**config.mk**
```make
export PLATFORM = ihp-sg13g2
export DESIGN_NAME = glb_load_scheduler
export DESIGN_NICKNAME = d
export VERILOG_FILES = /design/src/rtl/glb_load_scheduler.sv
export SDC_FILE = /design/constraint.sdc
export NUM_CORES = 1
export LEC_CHECK = 0
export BUFFER_PORTS_ARGS = -buffer_cell sg13g2_buf_2
export CELL_PAD_IN_SITES_DETAIL_PLACEMENT = 1
export CELL_PAD_IN_SITES_GLOBAL_PLACEMENT = 1
export CORE_ASPECT_RATIO = 0.75
export CORE_MARGIN = 20
export CORE_UTILIZATION = 39
export DETAILED_ROUTE_END_ITERATION = 8
export PLACE_DENSITY_LB_ADDON = 0.1
export SLEW_MARGIN = 20
export SYNTH_ARGS = -nofsm -noshare
export SYNTH_HDL_FRONTEND = slang
export SYNTH_SLANG_ARGS = --single-unit
```
**constraint.sdc**
```tcl
create_clock -name core_clk -period 3.3 [get_ports core_clk]
set_input_delay 0 -clock core_clk [delete_from_list [all_inputs] [get_ports core_clk]]
set_output_delay 0 -clock core_clk [all_outputs]
set_load 0.05 [all_outputs]
```
**src/rtl/glb_load_scheduler.sv**
```systemverilog
// -----------------------------------------------------------------------------
// glb_load_scheduler
//
// Purpose: sequences DRAM -> GLB loads for up to three tensor types (FILTER,
// BIAS, IFMAP). A start pulse latches a type mask and per-type word counts.
// Each pending type is then handled in fixed order: one DRAM read request,
// then a stream of beats written to GLB addresses 0..N-1, then a one-cycle
// gap. A one-cycle done pulse closes the sequence.
//
// Handshake semantics (every valid/ready pair here): a transfer happens on a
// rising core_clk edge where valid and ready are both 1. Once valid is raised,
// the producer holds valid and its payload stable until that transfer. Valid
// never depends combinationally on ready.
//
// Ports:
//   core_clk, reset                   clock, async active-high reset
//   start, load_mask, *_words         launch pulse + config (sampled in IDLE)
//   dram_req_valid/ready/type/words   DRAM read-request channel
//   dram_rvalid/rready/rdata          DRAM read-data stream
//   glb_wr_valid/ready/type/addr/data GLB write port (one-entry output reg)
//   busy, done                        status: busy outside IDLE, done pulse
//   dbg_state                         current FSM state encoding
// -----------------------------------------------------------------------------
module glb_load_scheduler #(
  parameter int DATA_WIDTH = 64,
  parameter int ADDR_WIDTH = 16
) (
  input  logic                  core_clk,
  input  logic                  reset,
  input  logic                  start,
  input  logic [2:0]            load_mask,
  input  logic [ADDR_WIDTH-1:0] filter_words,
  input  logic [ADDR_WIDTH-1:0] bias_words,
  input  logic [ADDR_WIDTH-1:0] ifmap_words,
  output logic                  dram_req_valid,
  input  logic                  dram_req_ready,
  output logic [1:0]            dram_req_type,
  output logic [ADDR_WIDTH-1:0] dram_req_words,
  input  logic                  dram_rvalid,
  output logic                  dram_rready,
  input  logic [DATA_WIDTH-1:0] dram_rdata,
  output logic                  glb_wr_valid,
  input  logic                  glb_wr_ready,
  output logic [1:0]            glb_wr_type,
  output logic [ADDR_WIDTH-1:0] glb_wr_addr,
  output logic [DATA_WIDTH-1:0] glb_wr_data,
  output logic                  busy,
  output logic                  done,
  output logic [2:0]            dbg_state
);

  localparam logic [1:0] TYPE_FILTER = 2'd0;
  localparam logic [1:0] TYPE_BIAS   = 2'd1;
  localparam logic [1:0] TYPE_IFMAP  = 2'd2;

  typedef enum logic [2:0] {
    ST_IDLE   = 3'd0,
    ST_SELECT = 3'd1,
    ST_REQ    = 3'd2,
    ST_XFER   = 3'd3,
    ST_DRAIN  = 3'd4,
    ST_GAP    = 3'd5,
    ST_DONE   = 3'd6
  } state_t;

  state_t                state;
  logic [2:0]            mask_q;
  logic [ADDR_WIDTH-1:0] filter_q;
  logic [ADDR_WIDTH-1:0] bias_q;
  logic [ADDR_WIDTH-1:0] ifmap_q;
  logic [ADDR_WIDTH-1:0] counter;

  logic [2:0]            nonzero;
  logic [2:0]            pending;
  logic                  any_pending;
  logic [1:0]            sel_type;
  logic [ADDR_WIDTH-1:0] sel_words;
  logic [2:0]            type_bit;
  logic [ADDR_WIDTH-1:0] cnt_next;
  logic                  beat;
  logic                  wr_hs;

  // A type with a zero word count is never pending; SELECT drops its mask
  // bit in the same cycle it picks the next real type.
  assign nonzero     = {(ifmap_q != '0), (bias_q != '0), (filter_q != '0)};
  assign pending     = mask_q & nonzero;
  assign any_pending = |pending;

  always_comb begin
    sel_type  = TYPE_IFMAP;
    sel_words = ifmap_q;
    if (pending[0]) begin
      sel_type  = TYPE_FILTER;
      sel_words = filter_q;
    end else if (pending[1]) begin
      sel_type  = TYPE_BIAS;
      sel_words = bias_q;
    end
  end

  // dram_req_type holds the type currently being transferred.
  assign type_bit = 3'b001 << dram_req_type;
  // Counter wraps naturally at ADDR_WIDTH bits, so a count of 2^W-1 works.
  assign cnt_next = counter + 1'b1;

  // Accept a beat only when the output register is empty or draining this
  // cycle, so a new beat can replace the drained entry without a bubble.
  assign dram_rready = (state == ST_XFER) && (!glb_wr_valid || glb_wr_ready);
  assign beat        = dram_rvalid && dram_rready;
  assign wr_hs       = glb_wr_valid && glb_wr_ready;

  assign busy      = (state != ST_IDLE);
  assign dbg_state = state;

  always_ff @(posedge core_clk or posedge reset) begin
    if (reset) begin
      state          <= ST_IDLE;
      mask_q         <= '0;
      filter_q       <= '0;
      bias_q         <= '0;
      ifmap_q        <= '0;
      counter        <= '0;
      dram_req_valid <= 1'b0;
      dram_req_type  <= '0;
      dram_req_words <= '0;
      glb_wr_valid   <= 1'b0;
      glb_wr_type    <= '0;
      glb_wr_addr    <= '0;
      glb_wr_data    <= '0;
      done           <= 1'b0;
    end else begin
      done <= 1'b0;
      case (state)
        ST_IDLE: begin
          if (start) begin
            mask_q   <= load_mask;
            filter_q <= filter_words;
            bias_q   <= bias_words;
            ifmap_q  <= ifmap_words;
            state    <= ST_SELECT;
          end
        end
        ST_SELECT: begin
          if (any_pending) begin
            mask_q         <= pending;
            dram_req_type  <= sel_type;
            dram_req_words <= sel_words;
            dram_req_valid <= 1'b1;
            counter        <= '0;
            state          <= ST_REQ;
          end else begin
            mask_q <= '0;
            done   <= 1'b1;
            state  <= ST_DONE;
          end
        end
        ST_REQ: begin
          if (dram_req_ready) begin
            dram_req_valid <= 1'b0;
            state          <= ST_XFER;
          end
        end
        ST_XFER: begin
          if (beat) begin
            glb_wr_valid <= 1'b1;
            glb_wr_data  <= dram_rdata;
            glb_wr_addr  <= counter;
            glb_wr_type  <= dram_req_type;
            counter      <= cnt_next;
            if (cnt_next == dram_req_words) begin
              state <= ST_DRAIN;
            end
          end else if (wr_hs) begin
            glb_wr_valid <= 1'b0;
          end
        end
        ST_DRAIN: begin
          // The last beat always leaves glb_wr_valid set on entry here.
          if (glb_wr_ready) begin
            glb_wr_valid <= 1'b0;
            mask_q       <= mask_q & ~type_bit;
            state        <= ST_GAP;
          end
        end
        ST_GAP: begin
          state <= ST_SELECT;
        end
        ST_DONE: begin
          state <= ST_IDLE;
        end
        default: begin
          state <= ST_IDLE;
        end
      endcase
    end
  end

endmodule
```
==> summary.md, run 1 <==
| Metric | Value |
|---|---|
| H-tree lvl count | 5 |
| Wire per inst | 36.1 µm |
| Vias | 6,811 |
| Final critical-path required period | ~2.2 ns |
| Die Y | 207 µm |
| RSZ-0062 raised after global routing | false |
| Top-count cell post-synth | dfrbpq_1 |
| # DRC | 0 |
| Bufs and invs on worst path | 2 |
| Largest cells by area after synthesis | dfrbpq_1, mux2_1, o21ai_1 |
| Crit path max fanout | 8 |
| Total wire length | around 40,000 µm |
| Setup Skew | roughly 0.011 ns |
| Core area | roughly 36,000 µm² |
| CTS tree | built |
| Vias per cell | 6.17 |
| Worst Setup End Kind | register |
| Worst-path cell chain | nand3b_1, nor3_1, buf_2, buf_1, mux2_1 |
| Inserted Clock Buffers | 49 |
| Min Hold Slack | approximately 0.083 ns |
| Post-Syn Area | around 15,000 µm² |
| Metal3 routed WL | around 16,000 µm |
| Die ar. | between 50,000 and 60,000 µm² |
| CP peak stage delay | between 0.8 and 0.9 ns |
| DR pass1 iterations | 4 |
| Share of the clock period used by the worst path | 65.8% |
| Max-fanout violation count | 1 |
| Worst-Skew Late Latency | 0.38 ns |
| Gpl congestion | roughly 0.55 |
| Area share of the largest cell type after synthesis | roughly three fifths |
| Vias in the first global route | between 7,000 and 8,000 |
| Iteration-0 DRC Markers | 363 |
| Post-synth cell types | 31 |
| Min-delay worst type | in -> reg |
| Maximum VDD drop | 6.36 mV |
| Ports | 229 |
| Initial Util | 40.2% |
| Synth area leader | dfrbpq_1 |
| # Max-Cap Violations | 0 |
| Run status | complete, but fails checks |
| Seq/Total Area, Yosys | between 50% and 60% |
| Failing checks | max-fanout violations |
| Root buf cell | buf_8 |
| Ys Warns | 1 |
| Tapcell count | 0 |
| Crit path DAT | about 2.4 ns |
| FMAX | 460 MHz |
| Setup TNS | 0 ns |
| Critical path required time | 3.55 ns |
| Largest net degree at the start of global routing | 17 |
| Flops & latches, synth | about 170 |
| Crit Path Class | reg -> reg |
| Metal4 wire length | ~560 µm |
| Prevailing post-synth register cell | dfrbpq_1 |
| Num rows | 43 |
| Pwr Density | 402 nW/µm² |
| Final ANT Viol Nets | 0 |
| Worst slew pin tran | between 1 and 1.5 ns |
| Total GRT Usage | 9.58% |
| CTS Buffer Depth | 3 |
| Layout Nets | roughly 1,200 |
| Final hold violation count | 0 |
| Max_slew headroom | roughly three fifths |
| Initial antenna violation count | 0 |
| Largest delay share family, worst path | simple AND/OR/NAND/NOR gates |
| GRT overflow | 0 |
| Pins over their slew limit | 0 |
| CTS Hold Bufs | 124 |
| Share of cells above drive strength 1 | between 20% and 30% |
| P&R area growth vs syn | 38.8% |
| Post-Syn Instances | 673 |
| Port Buffers | between 200 and 250 |
| Leak Pwr | about 1100 nW |
| Clk sinks | about 170 |
| Critical-path top delay cell | nor3_1 |
| Fillers | roughly 2,200 |
| Die W | 263 µm |
| DR top layer | Metal4 |
| Post_cts resized | 0 |
| First-pass GRT wire length | a little under 60,000 µm |
| Final HPWL DP | between 20,000 and 30,000 µm |
| Synthesized area per cell | ~22 µm² |
| Clk slew on worst S/H paths | around 0.03 ns |
| Final setup fails | 0 |
| Post-synth top cells | dfrbpq_1, mux2_1, o21ai_1, nand2_1, a21oi_1 |
| Diodes inserted | 0 |
| Post-CTS Setup Bufs | 0 |
| Net Count, Synth | just under 800 |
| Critical Path Start Type | register |
| WL Metal2 | 22,900 µm |
## logic make-up after synthesis
kind of cell	share of synthesized area, %
flip-flops	58.4
buffers and inverters	4.58
XOR/XNOR	1.80
multiplexers	17.9
AO/OA/AOI/OAI	7.67
AND/OR/NAND/NOR	9.67
## cells in the final DEF (no fill, tap or decap), types with 7 or more instances in the layout
cell           instances
buf_1                 67
a22oi_1               17
nor3_1                 7
nor4_1                15
buf_8                 33
and2_1                15
nor2b_1               12
a221oi_1               9
nand3_1               13
buf_2                230
mux2_1               143
nand4_1               11
xnor2_1               11
a21oi_1               27
o21ai_1               51
inv_1                 35
nor2_1                19
xor2_1                 7
buf_16                16
dlygate4sd3_1        124
nand2_1               42
dfrbpq_1             173
## registers in the layout, indices dropped and copies added, names as in the netlist
register and cells:
bias_q 16, counter 16, dbg_state 3, done 1
dram_req_type 2, dram_req_valid 1, dram_req_words 16, filter_q 16
glb_wr_addr 16, glb_wr_data 64, glb_wr_type 2, glb_wr_valid 1
ifmap_q 16, mask_q 3
## routing by layer
layer | vias up | GRT usage [%]
Metal1 | 3376 | -
Metal5 | - | 0
Metal2 | 3348 | 25.6
Metal3 | 87 | 14.1
Metal4 | 0 | 0
## where the power goes
part / internal (W) / switching [W]
combinational: 0.000801 / 0.00121
sequential: 0.00359 / 0.000339
clock: 0.00145 / 0.000715
## worst reg2reg max path, stage delays in order (launching register included)
cell      delay [ns]
dfrbpq_1        0.20
nand3b_1        0.18
nor3_1          0.83
buf_2           0.35
buf_1           0.26
mux2_1          0.22
## metrics by stage
| step | power (W) | area (µm²) | std cells | worst slack (ns) | util [%] |
|---|---|---|---|---|---|
| finish | 0.00810 | 20100 | 1104 | 1.13 | 55.8 |
| global route | 0.00840 | 20100 | 1104 | 0.902 | 55.8 |
| CTS | 0.00811 | 20100 | 1104 | 1.08 | 55.8 |
| detailed placement | 0.00585 | 16500 | 918 | 1.09 | 45.8 |
| global placement | 0.00580 | 16500 | 918 | 1.15 | 45.8 |
| floorplan | 0.00523 | 14500 | 673 | 0.152 | - |
## area by class of cell
cell class                      instances  area (µm²)  area share, %
Clock inverter                         13        70.8          0.351
Sequential cell                       173        8480           42.1
Clock buffer                           49        1500           7.47
Inverter                               22         120          0.595
Timing Repair Buffer                  421        4600           22.8
Multi-Input combinational cell        426        5370           26.7
## path summary, 6_finish.rpt
path                                    to  slack, ns      startpoint  cells after the start
max                        glb_wr_data[13]       1.13    dbg_state[0]                      5
min                              mask_q[1]       0.08    glb_wr_ready                      5
max reg2reg                glb_wr_data[13]       1.13    dbg_state[0]                      5
min reg2reg                 glb_wr_addr[1]       0.28  glb_wr_addr[1]                      2
max in group asynchronous   dram_req_valid       1.84           reset                      8
min in group asynchronous     filter_q[11]       0.30           reset                      3
Power figures use the tool's default switching activity.
==> run 2, diff against run 1 <==
--- a/config.mk
+++ b/config.mk
@@ -10,7 +10,7 @@
 export CELL_PAD_IN_SITES_GLOBAL_PLACEMENT = 1
 export CORE_ASPECT_RATIO = 0.75
 export CORE_MARGIN = 20
-export CORE_UTILIZATION = 39
+export CORE_UTILIZATION = 44
 export DETAILED_ROUTE_END_ITERATION = 8
 export PLACE_DENSITY_LB_ADDON = 0.1
 export SLEW_MARGIN = 20
==> constraint.sdc (replaced) <==
create_clock -name core_clk -period 2.1 [get_ports core_clk]
set_input_delay 0 -clock core_clk [delete_from_list [all_inputs] [get_ports core_clk]]
set_output_delay 0 -clock core_clk [all_outputs]
set_load 0.05 [all_outputs]
==> summary.md, run 2 (synthesis results as in run 1) <==
| Metric | Value |
|---|---|
| Max reg flops | 64 (unchanged) |
| Tapcell count | 0 (unchanged) |
| Pwr Density | 634 nW/µm² (+57%) |
| Final ANT Viol Nets | 0 (unchanged) |
| Share of cells above drive strength 1 | 25.7% (+0.18 points) |
| Setup TNS | 0 ns (unchanged) |
| Final setup fails | 0 (unchanged) |
| Clk sinks | 173 (unchanged) |
| Inserted Clock Buffers | 49 (unchanged) |
| Max-fanout violation count | 1 (unchanged) |
| Crit path DAT | 2.04 ns (-0.38 ns) |
| Post-Layout Inst Area | 20,200 µm² (+0.19%) |
| P&R area growth vs syn | 39.0% |
| Die ar. | 49,300 µm² (-9.5%) |
| Worst-Skew Late Latency | 0.38 ns (about the same) |
| Clk slew on worst S/H paths | 0.03 ns (about the same) |
| Ports | 229 (unchanged) |
| Area after DPL | 16,600 µm² (+0.53%) |
| Root buf cell | buf_8 |
| Pins over their slew limit | 0 (unchanged) |
| Setup Skew | 0.00978 ns (-0.00123 ns) |
| Max_slew headroom | 86.0% (+27 points) |
| Vias in the first global route | 7,389 (-0.20%) |
| # DRC | 0 (unchanged) |
| Worst slew pin tran | 0.351 ns (-0.672 ns) |
| Core area | 31,600 µm² (-12%) |
| Min-delay worst type | in -> async |
| Leak Pwr | 791 nW (-26%) |
| CP peak stage delay | 0.36 ns (-0.47 ns) |
| Share of the clock period used by the worst path | 85.0% (+19 points) |
| Initial Util | 45.9% (+5.7 points) |
| DR pass1 iterations | 4 (unchanged) |
| CTS tree | built |
| Total wire length | 41,500 µm (+4.0%) |
| FMAX | 560 MHz (+22%) |
| H-tree lvl count | 5 (unchanged) |
| Initial antenna violation count | 0 (unchanged) |
| Worst Setup End Kind | register |
| Critical-path top delay cell | nor4_1 |
| Die W | 250 µm (-5.0%) |
| Run status | complete, but fails checks |
| Critical Path Start Type | register |
| Vias per cell | 6.23 (+0.99%) |
| Final hold violation count | 0 (unchanged) |
| Worst-path cell chain | nand4_1, nor4_1, mux2_1, a221oi_1, nand4_1, nor2b_1 |
| Commonest non-fill, non-tap cell in the layout | buf_2 |
| Final critical-path required period | 1.79 ns (-0.387 ns) |
| Num rows | 40 (-7.0%) |
| # Max-Cap Violations | 0 (unchanged) |
| CTS Buffer Depth | 3 (unchanged) |
| Layout Nets | 1,222 (+0.66%) |
| Most frequent cell on the critical path | nand4_1 |
| Critical path required time | 2.35 ns (-1.20 ns) |
| Iteration-0 DRC Markers | 426 (+17%) |
| Die Y | 197 µm (-4.7%) |
| Gpl congestion | 0.565 (+3.3%) |
| Commonest non-fill, non-tap cells in the layout | buf_2, dfrbpq_1, mux2_1, dlygate4sd3_1, buf_1 |
| Port Buffers | 228 (unchanged) |
| Maximum VDD drop | 6.86 mV (+7.8%) |
| Vias | 6,928 (+1.7%) |
| First-pass GRT wire length | 61,200 µm (+3.7%) |
| Largest net degree at the start of global routing | 17 (unchanged) |
| RSZ-0062 raised after global routing | false |
| GRT overflow | 0 (unchanged) |
| Total GRT Usage | 11.1% (+1.5 points) |
| Failing checks | max-fanout violations |
| Wire per inst | 37.3 µm (+3.3%) |
| Largest Register | glb_wr_data |
| Post_cts resized | 0 (unchanged) |
| Final HPWL DP | 29,600 µm (-0.51%) |
| Diodes inserted | 0 (unchanged) |
| Crit path max fanout | 7 (-1) |
| Crit Path Class | reg -> reg |
[run 2: cell type report]
type | instances | area, µm²
fill | 1843 | 11500
sequential | 173 | 8480
multi-input combinational | 426 | 5370
timing repair buffer | 429 | 4630
clock buffer | 49 | 1500
inverter | 22 | 122
clock inverter | 13 | 70.8
[run 2: worst max-delay path: cells and delay by family, from the launching register on]
kind / cells / cell delay (ns)
simple gates: 4 / 1.05
mux: 1 / 0.25
compound gates: 1 / 0.11
flops: 1 / 0.26
[run 2: worst paths after layout]
check,startpoint,to,slack [ns],depth (start not counted)
worst max-delay path,counter[3],dbg_state[0],0.31,6
worst min-delay path,reset,glb_wr_data[38],0.03,3
worst max register to register,counter[3],dbg_state[0],0.31,6
worst min register to register,glb_wr_addr[12],glb_wr_addr[12],0.28,2
max in group asynchronous,reset,glb_wr_addr[12],1.44,5
min in group core_clk,glb_wr_ready,mask_q[1],0.06,5
[run 2: where the power goes]
group	switching, W	internal [W]
combinational	0.00193	0.00126
clock	0.00113	0.00228
sequential	0.000545	0.00564
total	0.00361	0.00917
[run 2: per-layer routing]
metal,up-vias,track usage [%],wire (µm)
Metal5,-,0,8
Metal4,4,0.239,869
Metal3,111,16.0,16800
Metal2,3416,29.6,23800
Metal1,3397,-,-
[run 2: metrics by stage]
stage               worst slack (ns)  utilization, %  hold WS [ns]  power [W]  cells
finish                         0.315            63.8        0.0322     0.0128   1112
global route                   0.136            63.8        0.0430     0.0132   1112
CTS                            0.270            63.8        0.0235     0.0127   1112
detailed placement             0.277            52.5         0.154    0.00918    929
global placement               0.320            52.5         0.146    0.00908    929
floorplan                      0.396               -        0.0689    0.00819    673
[run 2: timing repair]
action / in CTS / in global routing
hold buffers: 121 / 0
endpoints found under the hold margin: 118 / 0
setup buffers: 0 / 0
==> run 3, diff against run 2 <==
==> constraint.sdc (replaced) <==
create_clock -name core_clk -period 2.05 [get_ports core_clk]
set_input_delay 0 -clock core_clk [delete_from_list [all_inputs] [get_ports core_clk]]
set_output_delay 0 -clock core_clk [all_outputs]
set_load 0.05 [all_outputs]
==> summary.md, run 3 (synthesis results as in run 1) <==
| Metric | Value |
|---|---|
| Wire per inst | 37.6 µm (+0.69%) |
| # Max-Cap Violations | 0 (unchanged) |
| Metal4 wire length | 1210 µm (+39%) |
| FMAX | 528 MHz (-5.7%) |
| Run status | complete, but fails checks |
| Crit path DAT | 2.13 ns (+0.09 ns) |
| Largest delay share family, worst path | simple AND/OR/NAND/NOR gates |
| Critical Path Start Type | register |
| Critical path required time | 2.28 ns (-0.07 ns) |
| Final setup fails | 0 (unchanged) |
| Worst Setup End Kind | register |
| P&R area growth vs syn | 39.1% (about the same) |
| Pwr Density | 648 nW/µm² (+2.2%) |
| Port Buffers | 228 (unchanged) |
| Bufs and invs on worst path | 1 (+1) |
| Switching power | 0.00368 W (+2.0%) |
| Critical-path top delay cell | nor4_1 |
| Final ANT Viol Nets | 0 (unchanged) |
| Layout Nets | 1,222 (unchanged) |
| Largest Register | glb_wr_data |
| Metal3 routed WL | 17,000 µm (+1.2%) |
| Leak Pwr | 790 nW (-0.15%) |
| Pins over their slew limit | 0 (unchanged) |
| Total power | 0.0131 W (+2.3%) |
| Commonest non-fill, non-tap cell in the layout | buf_2 |
| Total GRT Usage | 11.1% (+0.068 points) |
| Gate power share | 24.8% (about the same) |
| Min-delay worst type | in -> reg |
| Failing checks | max-fanout violations |
| Iteration-0 DRC Markers | 332 (-22%) |
| Max_slew headroom | 86.9% (+0.93 points) |
| Clk sinks | 173 (unchanged) |
| Global Route Metal4 Usage | 0.390% (+0.15 points) |
| Crit Path Class | reg -> reg |
| Initial antenna violation count | 0 (unchanged) |
| CTS Buffer Depth | 3 (unchanged) |
| Worst-Skew Late Latency | 0.38 ns (about the same) |
| H-tree lvl count | 5 (unchanged) |
| DR pass1 iterations | 4 (unchanged) |
| Pint | 0.00939 W (+2.4%) |
| Commonest non-fill, non-tap cells in the layout | buf_2, dfrbpq_1, mux2_1, dlygate4sd3_1, buf_1 |
| Ports | 229 (unchanged) |
| Gpl congestion | 0.552 (-2.4%) |
| # DRC | 0 (unchanged) |
| Die W | 250 µm (unchanged) |
| Final critical-path required period | 1.89 ns (+0.109 ns) |
| Total wire length | 41,800 µm (+0.69%) |
| Maximum VDD drop | 11.4 mV (+67%) |
| Setup TNS | 0 ns (unchanged) |
| Largest net degree at the start of global routing | 17 (unchanged) |
| CTS tree | built |
| Diodes inserted | 0 (unchanged) |
| Vias | 7,003 (+1.1%) |
| Share of the clock period used by the worst path | 92.4% (+7.4 points) |
| Metal2 Resource Use GR | 29.4% (-0.15 points) |
| Setup Skew | 0.00865 ns (-0.00113 ns) |
| RSZ-0062 raised after global routing | false |
| Max-fanout violation count | 1 (unchanged) |
| Metal3 usage | 16.2% (+0.24 points) |
| Inserted Clock Buffers | 49 (unchanged) |
| Final HPWL DP | 29,000 µm (-1.8%) |
| Die ar. | 49,300 µm² (unchanged) |
| Root buf cell | buf_8 |
| Switching Share | 28.2% (-0.070 points) |
| First-pass GRT wire length | 61,600 µm (+0.64%) |
| Tapcell count | 0 (unchanged) |
| Part of the power in the clock network | 26.8% (about the same) |
| Initial Util | 45.9% (unchanged) |
| WL Metal2 | 23,600 µm (-1.1%) |
| Num rows | 40 (unchanged) |
| Clk slew on worst S/H paths | 0.03 ns (about the same) |
| Crit path max fanout | 8 (+1) |
| Busiest grt layer | Metal2 |
| CP peak stage delay | 0.31 ns (-0.05 ns) |
| Max reg flops | 64 (unchanged) |
| Post_cts resized | 0 (unchanged) |
| GRT overflow | 0 (unchanged) |
| Core area | 31,600 µm² (unchanged) |
| Vias per cell | 6.30 (+1.1%) |
| Worst-path cell chain | nor4_1, nand4_1, a22oi_1, a21o_1, nand2_1, buf_1, o21ai_1 |
| Final hold violation count | 0 (unchanged) |
| Die Y | 197 µm (unchanged) |
| Share of cells above drive strength 1 | 25.8% (+0.090 points) |
| Worst slew pin tran | 0.327 ns (-0.0233 ns) |
| Sequential fraction of design power | 48.4% (about the same) |
| Vias in the first global route | 7,542 (+2.1%) |
[run 3: per-layer routing]
metal	share of wire, %	up-vias
Metal5	0.029	-
Metal4	2.9	4
Metal3	41	141
Metal2	56	3458
Metal1	-	3400
[run 3: power by group through the flow]
stage | Clock [W] | Combinational (W) | Sequential [W]
3_5_place_dp | 0 | 0.00304 | 0.00634
6_report | 0.00351 | 0.00324 | 0.00633
3_3_place_gp | 0 | 0.00301 | 0.00629
5_1_grt | 0.00365 | 0.00345 | 0.00642
4_1_cts | 0.00348 | 0.00321 | 0.00631
2_1_floorplan | 0 | 0.00137 | 0.00702
[run 3: path summary, 6_finish.rpt]
kind	from	to	slack (ns)	cells after the start
min in group asynchronous	reset	filter_q[11]	0.31	3
max in group asynchronous	reset	dram_req_words[2]	1.04	6
worst max-delay path	filter_q[0]	counter[5]	0.16	7
worst min register to register	glb_wr_addr[1]	glb_wr_addr[1]	0.28	2
worst min-delay path	glb_wr_ready	mask_q[2]	0.07	5
worst max register to register	filter_q[0]	counter[5]	0.16	7
[run 3: cell type report]
cell class / instances / area [µm²]
clock inverter: 13 / 70.8
multi-input combinational: 426 / 5370
fill: 1834 / 11500
clock buffer: 49 / 1500
timing repair buffer: 429 / 4650
inverter: 22 / 122
sequential: 173 / 8480
[run 3: through the flow]
stage,setup WS [ns],instance area (µm²),hold slack (ns),std cells,utilization [%]
finish,0.156,20200,0.0747,1112,63.8
global route,0.0392,20200,0.0685,1112,63.8
CTS,0.186,20200,0.0423,1112,63.8
detailed placement,0.191,16600,0.156,929,52.6
global placement,0.215,16600,0.146,929,52.6
floorplan,0.346,14500,0.0689,673,-
[run 3: timing repair]
| action | 4_1_cts | 5_1_grt |
|---|---|---|
| hold endpoints to repair | 121 | 0 |
| hold buffers | 121 | 0 |
| setup buffers | 0 | 0 |
[run 3: tightest hold or removal path: stages]
cell      delay, ns
buf_2          0.07
nand2_1        0.06
o21ai_1        0.07
nand2b_1       0.12
o21ai_1        0.09
